<file path="src/rtl/disp_pkg.sv">
// Shared types and constants for the display scheduler: state encoding, display word
// layout and the blanked/reset value of the display outputs.
package disp_pkg;

   localparam int unsigned NUM_W   = 16;
   localparam int unsigned DIGITS  = 4;
   localparam int unsigned MAX_SRC = 4;
   localparam int unsigned IDX_W   = 2;

   localparam logic [DIGITS-1:0] LES_BLANK = 4'hF;

   typedef enum logic [1:0] {
      ST_IDLE = 2'd0,
      ST_SCAN = 2'd1,
      ST_PIN  = 2'd2
   } state_e;

   typedef struct packed {
      logic [NUM_W-1:0]  num;
      logic [DIGITS-1:0] les;
      logic [DIGITS-1:0] points;
      logic [IDX_W-1:0]  cur;
      logic              tick;
   } disp_out_t;

   localparam disp_out_t OUT_RST = '{num: '0, les: LES_BLANK, points: '0, cur: '0, tick: 1'b0};

   function automatic logic [DIGITS-1:0] idx_onehot(input logic [IDX_W-1:0] idx);
      return DIGITS'(1) << idx;
   endfunction

endpackage

</file>
<file path="src/rtl/disp_scheduler_if.sv">
// Bundle between the number producers, the scheduler and the disp_num driver.
interface disp_scheduler_if #(
   parameter int unsigned N_SRC = 4
) ();
   import disp_pkg::*;

   logic [NUM_W*N_SRC-1:0] src_num;
   logic [N_SRC-1:0]       src_valid;
   logic [N_SRC-1:0]       src_pin;
   logic                   freeze;
   logic [NUM_W-1:0]       num_out;
   logic [DIGITS-1:0]      les_out;
   logic [DIGITS-1:0]      points_out;
   logic [IDX_W-1:0]       cur_src;
   logic                   slot_tick;

   modport master (
      output src_num, src_valid, src_pin, freeze,
      input  num_out, les_out, points_out, cur_src, slot_tick
   );

   modport slave (
      input  src_num, src_valid, src_pin, freeze,
      output num_out, les_out, points_out, cur_src, slot_tick
   );

endinterface

</file>
<file path="src/rtl/disp_scheduler_rr_pick.sv">
// Combinational round-robin picker: first set request at or after i_start, wrapping modulo N.
module rr_pick
   import disp_pkg::*;
#(
   parameter int unsigned N = 4
) (
   input  logic [N-1:0]     i_req,
   input  logic [IDX_W-1:0] i_start,
   output logic [IDX_W-1:0] o_idx,
   output logic             o_any
);

   localparam int unsigned POS_W = IDX_W + 1;

   logic [MAX_SRC-1:0] w_req;
   logic [POS_W-1:0]   w_pos;

   // Walk downwards so the candidate closest to i_start is the last (winning) write.
   always_comb begin
      w_req = MAX_SRC'(i_req);
      w_pos = '0;
      o_idx = '0;
      o_any = |i_req;
      for (int k = N - 1; k >= 0; k--) begin
         w_pos = {1'b0, i_start} + POS_W'(k);
         if (w_pos >= POS_W'(N)) begin
            w_pos = w_pos - POS_W'(N);
         end
         if (w_req[w_pos[IDX_W-1:0]]) begin
            o_idx = w_pos[IDX_W-1:0];
         end
      end
   end

endmodule

</file>
<file path="src/rtl/disp_scheduler.sv">
// Time-shares the 4-digit display between N_SRC producers: round-robin dwell,
// pin requests and a global freeze; all outputs registered.
module disp_scheduler
   import disp_pkg::*;
#(
   parameter int unsigned N_SRC = 4,
   parameter int unsigned DWELL = 50_000_000
) (
   input  logic            clk,
   input  logic            rst_n,
   disp_scheduler_if.slave io_sched
);

   localparam int unsigned      CNT_W    = (DWELL > 1) ? $clog2(DWELL) : 1;
   localparam logic [CNT_W-1:0] CNT_LAST = CNT_W'(DWELL - 1);

   state_e           r_state, w_state_nxt;
   logic [CNT_W-1:0] r_cnt, w_cnt_nxt;
   disp_out_t        r_out, w_out_nxt;

   logic [N_SRC-1:0]   w_valid, w_pinned;
   logic [MAX_SRC-1:0] w_valid4;
   logic [NUM_W-1:0]   w_nums [MAX_SRC];
   logic [IDX_W-1:0]   w_first_idx, w_pin_idx, w_next_idx, w_start_next, w_sel;
   logic               w_any_valid, w_any_pin, w_any_next;
   logic               w_cur_valid, w_show, w_go_idle;

   assign w_valid      = io_sched.src_valid;
   assign w_pinned     = io_sched.src_pin & io_sched.src_valid;
   assign w_valid4     = MAX_SRC'(w_valid);
   assign w_cur_valid  = w_valid4[r_out.cur];
   assign w_start_next = r_out.cur + IDX_W'(1);

   for (genvar g = 0; g < MAX_SRC; g++) begin : g_num
      if (g < N_SRC) begin : g_src
         assign w_nums[g] = io_sched.src_num[NUM_W*g +: NUM_W];
      end else begin : g_pad
         assign w_nums[g] = '0;
      end
   end

   rr_pick #(.N(N_SRC)) u_first (
      .i_req   (w_valid),
      .i_start ('0),
      .o_idx   (w_first_idx),
      .o_any   (w_any_valid)
   );

   rr_pick #(.N(N_SRC)) u_pin (
      .i_req   (w_pinned),
      .i_start ('0),
      .o_idx   (w_pin_idx),
      .o_any   (w_any_pin)
   );

   rr_pick #(.N(N_SRC)) u_next (
      .i_req   (w_valid),
      .i_start (w_start_next),
      .o_idx   (w_next_idx),
      .o_any   (w_any_next)
   );

   // Next state; branch order encodes freeze > pin > valid-drop/release > dwell expiry.
   always_comb begin
      w_state_nxt    = r_state;
      w_cnt_nxt      = r_cnt;
      w_out_nxt      = r_out;
      w_out_nxt.tick = 1'b0;
      w_sel          = r_out.cur;
      w_show         = 1'b0;
      w_go_idle      = 1'b0;

      if (!io_sched.freeze) begin
         if (w_any_pin) begin
            w_state_nxt    = ST_PIN;
            w_cnt_nxt      = '0;
            w_sel          = w_pin_idx;
            w_show         = 1'b1;
            w_out_nxt.tick = (r_state == ST_IDLE) || (w_pin_idx != r_out.cur);
         end else if ((r_state == ST_PIN) || ((r_state == ST_SCAN) && !w_cur_valid)) begin
            w_cnt_nxt = '0;
            if (w_any_next) begin
               w_state_nxt    = ST_SCAN;
               w_sel          = w_next_idx;
               w_show         = 1'b1;
               w_out_nxt.tick = 1'b1;
            end else begin
               w_state_nxt = ST_IDLE;
               w_go_idle   = 1'b1;
            end
         end else if (r_state == ST_SCAN) begin
            w_show = 1'b1;
            if (r_cnt == CNT_LAST) begin
               w_cnt_nxt      = '0;
               w_sel          = w_next_idx;
               w_out_nxt.tick = 1'b1;
            end else begin
               w_cnt_nxt = r_cnt + CNT_W'(1);
            end
         end else if (w_any_valid) begin
            w_state_nxt    = ST_SCAN;
            w_cnt_nxt      = '0;
            w_sel          = w_first_idx;
            w_show         = 1'b1;
            w_out_nxt.tick = 1'b1;
         end else begin
            w_go_idle = 1'b1;
         end

         if (w_show) begin
            w_out_nxt.cur    = w_sel;
            w_out_nxt.num    = w_nums[w_sel];
            w_out_nxt.les    = '0;
            w_out_nxt.points = idx_onehot(w_sel);
         end
         if (w_go_idle) begin
            w_out_nxt = OUT_RST;
         end
      end
   end

   always_ff @(posedge clk or negedge rst_n) begin
      if (!rst_n) begin
         r_state <= ST_IDLE;
         r_cnt   <= '0;
         r_out   <= OUT_RST;
      end else begin
         r_state <= w_state_nxt;
         r_cnt   <= w_cnt_nxt;
         r_out   <= w_out_nxt;
      end
   end

   assign io_sched.num_out    = r_out.num;
   assign io_sched.les_out    = r_out.les;
   assign io_sched.points_out = r_out.points;
   assign io_sched.cur_src    = r_out.cur;
   assign io_sched.slot_tick  = r_out.tick;

endmodule

</file>
<file path="src/flat_wrapper.sv">
// flat-port wrapper written by rule: the top's interface ports become plain ports
module disp_scheduler_flat import disp_pkg::*;
#(
   parameter int unsigned N_SRC = 4,
   parameter int unsigned DWELL = 50_000_000
)
  (clk, rst_n, io_sched_src_num, io_sched_src_valid, io_sched_src_pin, io_sched_freeze, io_sched_num_out, io_sched_les_out, io_sched_points_out, io_sched_cur_src, io_sched_slot_tick);
  disp_scheduler_if #(.N_SRC(N_SRC)) io_sched_i ();
  input  logic clk;
  input  logic rst_n;
  input wire logic [$bits(io_sched_i.src_num)-1:0] io_sched_src_num;
  input wire logic [$bits(io_sched_i.src_valid)-1:0] io_sched_src_valid;
  input wire logic [$bits(io_sched_i.src_pin)-1:0] io_sched_src_pin;
  input wire logic [$bits(io_sched_i.freeze)-1:0] io_sched_freeze;
  output wire logic [$bits(io_sched_i.num_out)-1:0] io_sched_num_out;
  output wire logic [$bits(io_sched_i.les_out)-1:0] io_sched_les_out;
  output wire logic [$bits(io_sched_i.points_out)-1:0] io_sched_points_out;
  output wire logic [$bits(io_sched_i.cur_src)-1:0] io_sched_cur_src;
  output wire logic [$bits(io_sched_i.slot_tick)-1:0] io_sched_slot_tick;
  assign io_sched_i.src_num = io_sched_src_num;
  assign io_sched_i.src_valid = io_sched_src_valid;
  assign io_sched_i.src_pin = io_sched_src_pin;
  assign io_sched_i.freeze = io_sched_freeze;
  assign io_sched_num_out = io_sched_i.num_out;
  assign io_sched_les_out = io_sched_i.les_out;
  assign io_sched_points_out = io_sched_i.points_out;
  assign io_sched_cur_src = io_sched_i.cur_src;
  assign io_sched_slot_tick = io_sched_i.slot_tick;
  disp_scheduler #(.N_SRC(N_SRC), .DWELL(DWELL)) u_core (.clk(clk), .rst_n(rst_n), .io_sched(io_sched_i));
endmodule
</file>
<file path="config.mk">
export PLATFORM = asap7
export DESIGN_NAME = disp_scheduler_flat
export DESIGN_NICKNAME = d
export VERILOG_FILES = /design/src/rtl/disp_pkg.sv /design/src/rtl/disp_scheduler_if.sv /design/src/rtl/disp_scheduler_rr_pick.sv /design/src/rtl/disp_scheduler.sv /design/src/flat_wrapper.sv
export SDC_FILE = /design/constraint.sdc
export NUM_CORES = 1
export LEC_CHECK = 0
export BUFFER_PORTS_ARGS = -buffer_cell BUFx2_ASAP7_75t_R
export CELL_PAD_IN_SITES_DETAIL_PLACEMENT = 1
export CELL_PAD_IN_SITES_GLOBAL_PLACEMENT = 1
export CORE_ASPECT_RATIO = 0.6
export CORE_UTILIZATION = 44
export CORNER = BC
export DETAILED_ROUTE_END_ITERATION = 12
export HOLD_SLACK_MARGIN = 8.0
export MAX_ROUTING_LAYER = M5
export PLACE_DENSITY = 0.94
export SYNTH_ARGS = -nofsm -noshare
export SYNTH_HDL_FRONTEND = slang
export SYNTH_SLANG_ARGS = --single-unit
</file>
<file path="constraint.sdc">
# times in ps, capacitances in fF
create_clock -name clk -period 390 [get_ports clk]
set_input_delay 58.5 -clock clk [delete_from_list [all_inputs] [get_ports clk]]
set_output_delay 58.5 -clock clk [all_outputs]
set_load 5 [all_outputs]
</file>
==> results of run 1 <==
## worst paths after layout
path	to	slack, ps	cells after the start
worst min-delay path	u_core.r_cnt[3]$_DFFE_PN0P_	23	1
min in group clk	u_core.io_sched.num_out[8]$_DFFE_PN0P_	43	3
max in group asynchronous	u_core.io_sched.num_out[2]$_DFFE_PN0P_	295	2
worst max register to register	u_core.io_sched.num_out[2]$_DFFE_PN0P_	37	9
worst min register to register	u_core.r_cnt[7]$_DFFE_PN0P_	47	1
worst max-delay path	u_core.io_sched.num_out[2]$_DFFE_PN0P_	37	9
## power groups by stage
stage / registers, mW / clock network (mW) / logic (mW)
detailed placement: 0.180 / 0 / 0.250
finish: 0.175 / 0.120 / 0.252
global route: 0.176 / 0.127 / 0.262
global placement: 0.179 / 0 / 0.246
floorplan: 0.174 / 0 / 0.203
CTS: 0.175 / 0.121 / 0.251
## layout make-up
type                       instances  area share [%]
timing repair buffer             107            12.2
sequential                        52            30.5
multi-input combinational        242            46.6
inverter                          42            2.87
tie                               52            3.52
tap                               62            2.80
clock inverter                     1           0.113
clock buffer                       7            1.33
## routing by layer
metal | part of all wire, % | vias to the layer above
M3 | 45 | 343
M5 | 5.3 | 0
M1 | - | 1596
M2 | 37 | 2320
M6 | 0 | 0
M4 | 12 | 77
M7 | 0 | -
## cell families after synthesis
family / Yosys count
AOI/OAI and AO/OA: 130
xor gates and xnor gates: 6
buffers and inverters: 71
DFF: 52
other: 1
and+or+nand+nor: 106
## worst register-to-register path, stage delays in order, from the launching register on
cell	delay, ps
DFFASRHQNx1	59
OR3x1	33
OR5x1	46
OR4x2	43
AOI211x1	23
NOR3x2	35
OAI21x1	19
BUFx3	34
AO211x2	30
AO32x1	18
## through the flow
stage / setup WS, ps / util (%)
6_report: 37.1 / 54.1
5_1_grt: 24.4 / 54.1
4_1_cts: 40.1 / 54.1
3_5_place_dp: 43.2 / 53.3
3_3_place_gp: 50.5 / 53.3
2_1_floorplan: 73.8 / -
## cells in the final DEF (no fill, tap or decap), types with 12 or more instances in the layout
cell / instances
NAND2x1: 19
AND3x1: 22
TIEHIx1: 52
BUFx2: 101
OAI21x1: 12
OR3x1: 15
DFFASRHQNx1: 52
AO211x2: 32
OA211x2: 37
INVx1: 41
OR4x1: 15
AO32x1: 25
## registers in the layout, summed over array words and instances (netlist names)
name and cells:
u_core.r_cnt 26, u_core.io_sched.num_out 16, u_core.io_sched.points_out 4, u_core.io_sched.cur_src 2
u_core.r_state 2, u_core.io_sched.les_out 1, u_core.io_sched.slot_tick 1
==> flow_metrics.tcl, run 1 <==
set metrics [dict create \
    outcome "completed" \
    worst_slew_pin_slew_ps 147 \
    ys_types 33 \
    cts_tree "built" \
    wl_per_cell_um 2.41 \
    startpoint "u_core.r_cnt[0]$_DFFE_PN0P_" \
    core_um2 119 \
    grt.total_usage_pct 12.6 \
    wl_m2_um 510 \
    cap_viol_max_count 0 \
    maxSlewHeadroom_pct 53.9 \
    grt_pass1_wl_um 2150 \
    async_flop_share_pct 100 \
    io_pins 102 \
    max_freq_mhz 2830 \
    gr-usage-m2_pct 23.2 \
    gp_congestion 0.682 \
    combPwrFrac_pct 46.0 \
    path_class "reg -> reg" \
    nNetsFinal 577 \
    maxSlewViolCount 0 \
    pwr-share-clk_pct 22.0 \
    cts_buffer_depth 2 \
    cts.sinks 52 \
    drt_iter0_markers 167 \
    grt.busiest_layer "M2" \
    r2r_start "u_core.r_cnt[0]$_DFFE_PN0P_" \
    synthTopCellsByCount "DFFASRHQNx1 (52), INVx1 (41), OA211x2 (37), AO211x2 (32), AO32x1 (25)" \
    synth.most_common_cell "DFFASRHQNx1" \
    numPortBuffers 101 \
    crit_buf_inv 1 \
    syn_area_per_cell_um2 0.148 \
    m3_usage_pct 18.4 \
    ys_ff_latch 52 \
    hold_viol 0 \
    fin_area_um2 64.5 \
    rsz0062_at_grt "no" \
    switching_share_pct 40.0 \
    tns_ps 0 \
    synthTopCellsByArea "DFFASRHQNx1 (36%), AO211x2 (14%), OA211x2 (8.0%)" \
    wl_m4_um 163 \
    ys_seq_area_share_pct 36.4 \
    postRouteAntennaNets 0 \
    regArea_um2 19.7 \
    dp_hpwl_um 1090 \
    synth-main-ff-cell "DFFASRHQNx1" \
    area_growth_syn_to_layout_pct 19.2 \
    fin_worst_skew_ps 3.15 \
    hold_buffers 0 \
    crit_path_end_kind "register" \
    finalCritPeriodShare_pct 90.5 \
    gr-total-overflow 0 \
    cts_resized 0 \
    slowest_delay_ps 59 \
    synth_adder_area_share_pct 0 \
    synth-compound-area-share_pct 34.7 \
    crit_required_ps 422 \
    ys_warn_count 1 \
    clock_latency_ps 44 \
    diodes 0 \
    dpl_cell_area_um2 63.6 \
    synth.top_cell.area_share_pct 36.4 \
    multi_input_area_um2 30.1 \
    crit_path_cell_trace "OR3x1 > OR5x1 > OR4x2 > AOI211x1 > NOR3x2 > OAI21x1 > BUFx3 > AO211x2 > AO32x1" \
    fillCellCount 824 \
    path_clk_slew_ps 22 \
    layoutNonFillerInstCount 565 \
    synth_top_area_cell "DFFASRHQNx1" \
    period_needed_ps 353 \
    grt_max_degree 36 \
    crit_fanout 23 \
    die_h_um 10.6 \
    p_leak_nw 27.9 \
    internal_power_mw 0.328 \
    die_w_um 16.3 \
    syn_inst 366 \
    irDropWorstVdd_mv 2.23 \
    slowest_stage "DFFASRHQNx1" \
    htree_levels 2 \
    wirelength_um 1360 \
    powerDensity_mw_per_mm2 8480 \
    hp-class "in -> async" \
    total_power_mw 0.547 \
    initial_utilization_pct 45.4 \
    crit_family "simple AND/OR/NAND/NOR gates" \
    power_switching_mw 0.219 \
    cts_setup_buffers 0 \
    power_frac_seq_pct 32.0 \
    cts_root_buffer "BUFx4" \
    wl_m3_um 616 \
    setup_violations 0 \
    place_inst 557 \
    synth_comb_area_leader "compound AO/OA/AOI/OAI gates" \
    use_m4_pct 2.85 \
    synth_xor_area_share_pct 1.78 \
    cp-start-kind "register" \
    critPathArrivalTime_ps 385 \
    synthesis.area_um2 54.1 \
    grt_pass1_vias 4283 \
    cts_made_buffers 5 \
    firstDrtPassIters 4 \
    dieArea_um2 173 \
    drc 0 \
    num_rows 31 \
    synth_simple_gate_area_share_pct 19.0 \
    holdWs_ps 22.9 \
    drive_above_1_share_pct 43.5 \
    vias_per_cell 7.67 \
    via_count 4336 \
]
No activity file was read; power rests on OpenSTA's default activity.
==> inputs of run 2 (changes only) <==
CELL_PAD_IN_SITES_DETAIL_PLACEMENT = unset   (was 1)
CELL_PAD_IN_SITES_GLOBAL_PLACEMENT = unset   (was 1)
CORE_UTILIZATION = 55   (was 44)
GPL_TIMING_DRIVEN = 0   (was unset)
PLACE_DENSITY = 0.93   (was 0.94)
==> flow_metrics.tcl, run 2 (same netlist as run 1, synthesis figures left out) <==
set metrics [dict create \
    core_um2 96.3 \
    drc 0 \
    powerDensity_mw_per_mm2 8290 \
    slowest_stage "DFFASRHQNx1" \
    fin_util_pct 68.5 \
    dp_hpwl_um 1010 \
    critPathArrivalTime_ps 384 \
    crit_fanout 10 \
    drt_iter0_markers 145 \
    wirelength_um 1260 \
    gp_congestion 0.651 \
    dieArea_um2 143 \
    pwr-share-clk_pct 19.8 \
    cts_made_buffers 5 \
    wl_m4_um 207 \
    die_h_um 9.69 \
    slowest_delay_ps 60 \
    power_switching_mw 0.229 \
    cap_viol_max_count 0 \
    period_needed_ps 349 \
    layoutNonFillerInstCount 580 \
    wl_m2_um 425 \
    maxSlewViolCount 0 \
    grt_pass1_wl_um 1930 \
    grt.total_usage_pct 13.9 \
    grt_pass1_vias 4184 \
    switching_share_pct 41.8 \
    io_pins 102 \
    drive_above_1_share_pct 45.8 \
    cts.sinks 52 \
    grt_max_degree 53 \
    hp-class "in -> reg" \
    worst_slew_pin_slew_ps 176 \
    die_w_um 14.8 \
    wl_per_cell_um 2.18 \
    power_frac_seq_pct 31.3 \
    max_freq_mhz 2860 \
    nNetsFinal 598 \
    cts_setup_buffers 0 \
    crit_path_cell_trace "OR3x1 > OR5x1 > OR4x2 > AOI211x1 > NOR3x2 > OAI21x1 > BUFx4f > AO211x2 > AO32x1" \
    htree_levels 2 \
    crit_family "simple AND/OR/NAND/NOR gates" \
    combPwrFrac_pct 49.0 \
    largest_reg_flops 26 \
    hold_buffers 0 \
    num_rows 28 \
    numPortBuffers 99 \
    cts_resized 0 \
    outcome "completed" \
    crit_buf_inv 1 \
    place_inst 572 \
    setup_violations 0 \
    diodes 0 \
    final_common_cell "BUFx2" \
    tns_ps 0 \
    clock_latency_ps 45 \
    irDropWorstVdd_mv 3.04 \
    hold_viol 0 \
    cts_tree "built" \
    finalCritPeriodShare_pct 89.6 \
    p_leak_nw 29.1 \
    cts_buffer_depth 2 \
    fin_worst_skew_ps 3.01 \
    area_growth_syn_to_layout_pct 21.9 \
    vias_per_cell 7.71 \
    crit_path_end_kind "register" \
    internal_power_mw 0.318 \
    crit_required_ps 425 \
    layout_common_cells "BUFx2 (122), DFFASRHQNx1 (52), TIEHIx1 (52)" \
    wl_m3_um 564 \
    cp-start-kind "register" \
    rsz0062_at_grt "no" \
    cts_root_buffer "BUFx4" \
    maxSlewHeadroom_pct 45.1 \
    postRouteAntennaNets 0 \
    via_count 4472 \
    path_class "reg -> reg" \
    initial_utilization_pct 56.2 \
    path_clk_slew_ps 23 \
    regMostFlops "u_core.r_cnt" \
    top_layer_used "M5" \
    firstDrtPassIters 4 \
    gr-total-overflow 0 \
]
[run 2: cell types whose count changed in the layout (fill, tap and decap cells not counted)]
cell,before,now
BUFx6f,0,4
INVx5,0,1
BUFx4f,0,1
INVx4,0,1
BUFx3,6,1
BUFx8,2,0
BUFx2,101,122
[run 2: stage by stage]
stage	hold WS [ps]	cell area (um2)	setup WS, ps	total power, mW
after floorplan	32.7	56.4	73.8	0.378
after global placement	45.8	65.2	51.8	0.437
after detailed placement	46.4	65.2	48.7	0.441
after CTS	31.5	66.0	46.0	0.545
after global routing	31.2	66.0	34.7	0.562
final	31.7	66.0	40.6	0.547
[run 2: final cells by class]
type	count	area, um2
tie	52	2.27
sequential	52	19.7
buffer	29	2.46
clock inverter	3	0.262
tap	56	1.63
fill	433	30.4
clock buffer	5	0.510
timing repair buffer	99	7.22
multi-input combinational	242	30.1
inverter	42	1.85
[run 2: metal layers]
metal  GRT usage (%)  vias to the layer above
M2              25.5                     2322
M5              3.27                        0
M6                 -                        0
M1                 -                     1638
M4              3.82                       83
M7                 -                        -
M3              19.8                      429
[run 2: worst register-to-register path, stage by stage (launching register included)]
cell	delay, ps
DFFASRHQNx1	60
OR3x1	34
OR5x1	46
OR4x2	45
AOI211x1	25
NOR3x2	23
OAI21x1	36
BUFx4f	28
AO211x2	26
AO32x1	17
[run 2: worst paths after layout]
path	startpoint	endpoint	slack [ps]	cells past startpoint
setup / recovery	u_core.r_cnt[0]$_DFFE_PN0P_	u_core.io_sched.num_out[5]$_DFFE_PN0P_	41	9
hold / removal	io_sched_freeze	u_core.io_sched.num_out[6]$_DFFE_PN0P_	32	2
setup reg to reg	u_core.r_cnt[0]$_DFFE_PN0P_	u_core.io_sched.num_out[5]$_DFFE_PN0P_	41	9
hold reg to reg	u_core.io_sched.num_out[15]$_DFFE_PN0P_	u_core.io_sched.num_out[15]$_DFFE_PN0P_	47	2
max in group asynchronous	rst_n	u_core.io_sched.les_out[2]$_DFFE_PN1P_	291	1
min in group asynchronous	rst_n	u_core.io_sched.num_out[1]$_DFFE_PN0P_	41	1
[run 2: power groups by stage]
stage | sequential [mW] | clock, mW | combinational (mW)
after floorplan | 0.174 | 0 | 0.203
after global placement | 0.175 | 0 | 0.262
after detailed placement | 0.176 | 0 | 0.266
after CTS | 0.171 | 0.108 | 0.266
after global routing | 0.172 | 0.113 | 0.277
final | 0.171 | 0.108 | 0.268
==> inputs of run 3 (changes only) <==
==> constraint.sdc (replaced) <==
# times in ps, capacitances in fF
create_clock -name clk -period 390 [get_ports clk]
set_input_delay 19.5 -clock clk [delete_from_list [all_inputs] [get_ports clk]]
set_output_delay 19.5 -clock clk [all_outputs]
set_load 5 [all_outputs]
==> flow_metrics.tcl, run 3 (same netlist as run 1, synthesis figures left out) <==
set metrics [dict create \
    outcome "completed" \
    switching_share_pct 41.6 \
    diodes 0 \
    tns_ps 0 \
    cts_setup_buffers 0 \
    pwr-share-clk_pct 19.0 \
    drc 0 \
    core_um2 96.3 \
    period_needed_ps 364 \
    r2r_start "u_core.r_cnt[0]$_DFFE_PN0P_" \
    cts_buffer_depth 2 \
    crit_required_ps 423 \
    worstHoldPathCells 4 \
    area_growth_syn_to_layout_pct 26.5 \
    startpoint "u_core.r_cnt[0]$_DFFE_PN0P_" \
    maxSlewHeadroom_pct 43.4 \
    max_freq_mhz 2750 \
    cts_resized 0 \
    fin_util_pct 71.1 \
    reg2regPathDepth 10 \
    setup_violations 0 \
    fin_ws_ps 26.0 \
    p_leak_nw 30.6 \
    vias_per_cell 7.71 \
    initial_utilization_pct 56.2 \
    power_frac_seq_pct 30.1 \
    r2r-end "u_core.io_sched.num_out[11]$_DFFE_PN0P_" \
    grt_pass1_vias 4423 \
    gr-total-overflow 0 \
    hold_viol 0 \
    gp_congestion 0.651 \
    cts_tree "built" \
    largest_reg_flops 26 \
    path_clk_slew_ps 23 \
    htree_levels 2 \
    firstDrtPassIters 4 \
    layout_common_cells "BUFx2 (156), DFFASRHQNx1 (52), TIEHIx1 (52)" \
    die_w_um 14.8 \
    wirelength_um 1370 \
    cap_viol_max_count 0 \
    dieArea_um2 143 \
    hp-class "in -> reg" \
    holdWs_ps 12.4 \
    r2r_slack_ps 26 \
    postRouteAntennaNets 0 \
    place_ws_ps 48.7 \
    cts_root_buffer "BUFx4" \
    rsz0062_at_grt "no" \
    irDropWorstVdd_mv 2.90 \
    power_switching_mw 0.237 \
    die_h_um 9.69 \
    worst_slew_pin_slew_ps 181 \
    io_pins 102 \
    crit_fanout 10 \
    grt_max_degree 53 \
    crit_path_end_kind "register" \
    path_class "reg -> reg" \
    hold_buffers 34 \
    critPathArrivalTime_ps 397 \
    final_common_cell "BUFx2" \
    maxSlewViolCount 0 \
    wl_per_cell_um 2.23 \
    num_rows 28 \
    fin_worst_skew_ps 3.29 \
    finalCritPeriodShare_pct 93.3 \
    grt_pass1_wl_um 2100 \
    place_inst 572 \
    cts.sinks 52 \
    dp_hpwl_um 1010 \
    drt_iter0_markers 148 \
    cts_made_buffers 5 \
    powerDensity_mw_per_mm2 8320 \
    layoutNonFillerInstCount 614 \
    via_count 4737 \
    nNetsFinal 632 \
    cp-start-kind "register" \
    drive_above_1_share_pct 49.1 \
    numPortBuffers 99 \
    regMostFlops "u_core.r_cnt" \
    clock_latency_ps 46 \
    grt.total_usage_pct 15.3 \
    internal_power_mw 0.333 \
    combPwrFrac_pct 51.0 \
    setup.worst_path.end "u_core.io_sched.num_out[11]$_DFFE_PN0P_" \
]
[run 3: cell types whose count changed in the layout (fill, tap and decap cells not counted)]
cell   before  now
BUFx2     122  156
[run 3: worst min-delay path by stage]
stage | from | end | slack (ps)
3_5_place_dp | io_sched_freeze | u_core.io_sched.num_out[6]$_DFFE_PN0P_ | 43
4_1_cts | io_sched_freeze | u_core.io_sched.slot_tick$_DFF_PN0_ | 11
2_1_floorplan | rst_n | u_core.io_sched.les_out[2]$_DFFE_PN1P_ | -6
3_3_place_gp | io_sched_freeze | u_core.io_sched.num_out[8]$_DFFE_PN0P_ | 43
6_report | io_sched_freeze | u_core.io_sched.slot_tick$_DFF_PN0_ | 12
5_1_grt | io_sched_freeze | u_core.io_sched.slot_tick$_DFF_PN0_ | 12
[run 3: per-stage QoR]
step           instance area [um2]  power (mW)
2_1_floorplan                 56.4       0.378
3_3_place_gp                  65.2       0.437
3_5_place_dp                  65.2       0.441
4_1_cts                       68.5       0.563
5_1_grt                       68.5       0.585
6_report                      68.5       0.570
[run 3: worst max-delay path: stages, from the launching register on]
cell,delay (ps)
DFFASRHQNx1,60
OR3x1,34
OR5x1,45
OR4x2,43
AOI211x1,23
NOR3x2,23
OAI21x1,36
BUFx6f,26
AO211x2,23
AO32x1,19
BUFx2,14
[run 3: metal layers]
metal / GRT usage, % / wire length [um] / vias to the layer above / part of all wire (%)
M7: - / 0 / - / 0
M6: - / 0 / 0 / 0
M5: 3.08 / 63 / 0 / 4.6
M4: 4.15 / 222 / 85 / 16
M3: 23.4 / 654 / 512 / 48
M2: 26.6 / 431 / 2433 / 31
M1: - / - / 1707 / -
[run 3: power by group through the flow]
stage / combinational, mW / clock, mW / sequential [mW]
finish: 0.290 / 0.108 / 0.171
detailed placement: 0.266 / 0 / 0.176
global route: 0.299 / 0.114 / 0.172
CTS: 0.285 / 0.108 / 0.171
floorplan: 0.203 / 0 / 0.174
global placement: 0.262 / 0 / 0.175
[run 3: layout make-up]
class,count,area (um2)
multi-input cells,242,30.1
fillers,402,27.9
flip-flops and latches,52,19.7
repair buffers,133,9.70
plain buffers,29,2.46
tie cells,52,2.27
inverters,42,1.85
well taps,56,1.63
clock buffers,5,0.510
clock inverters,3,0.262
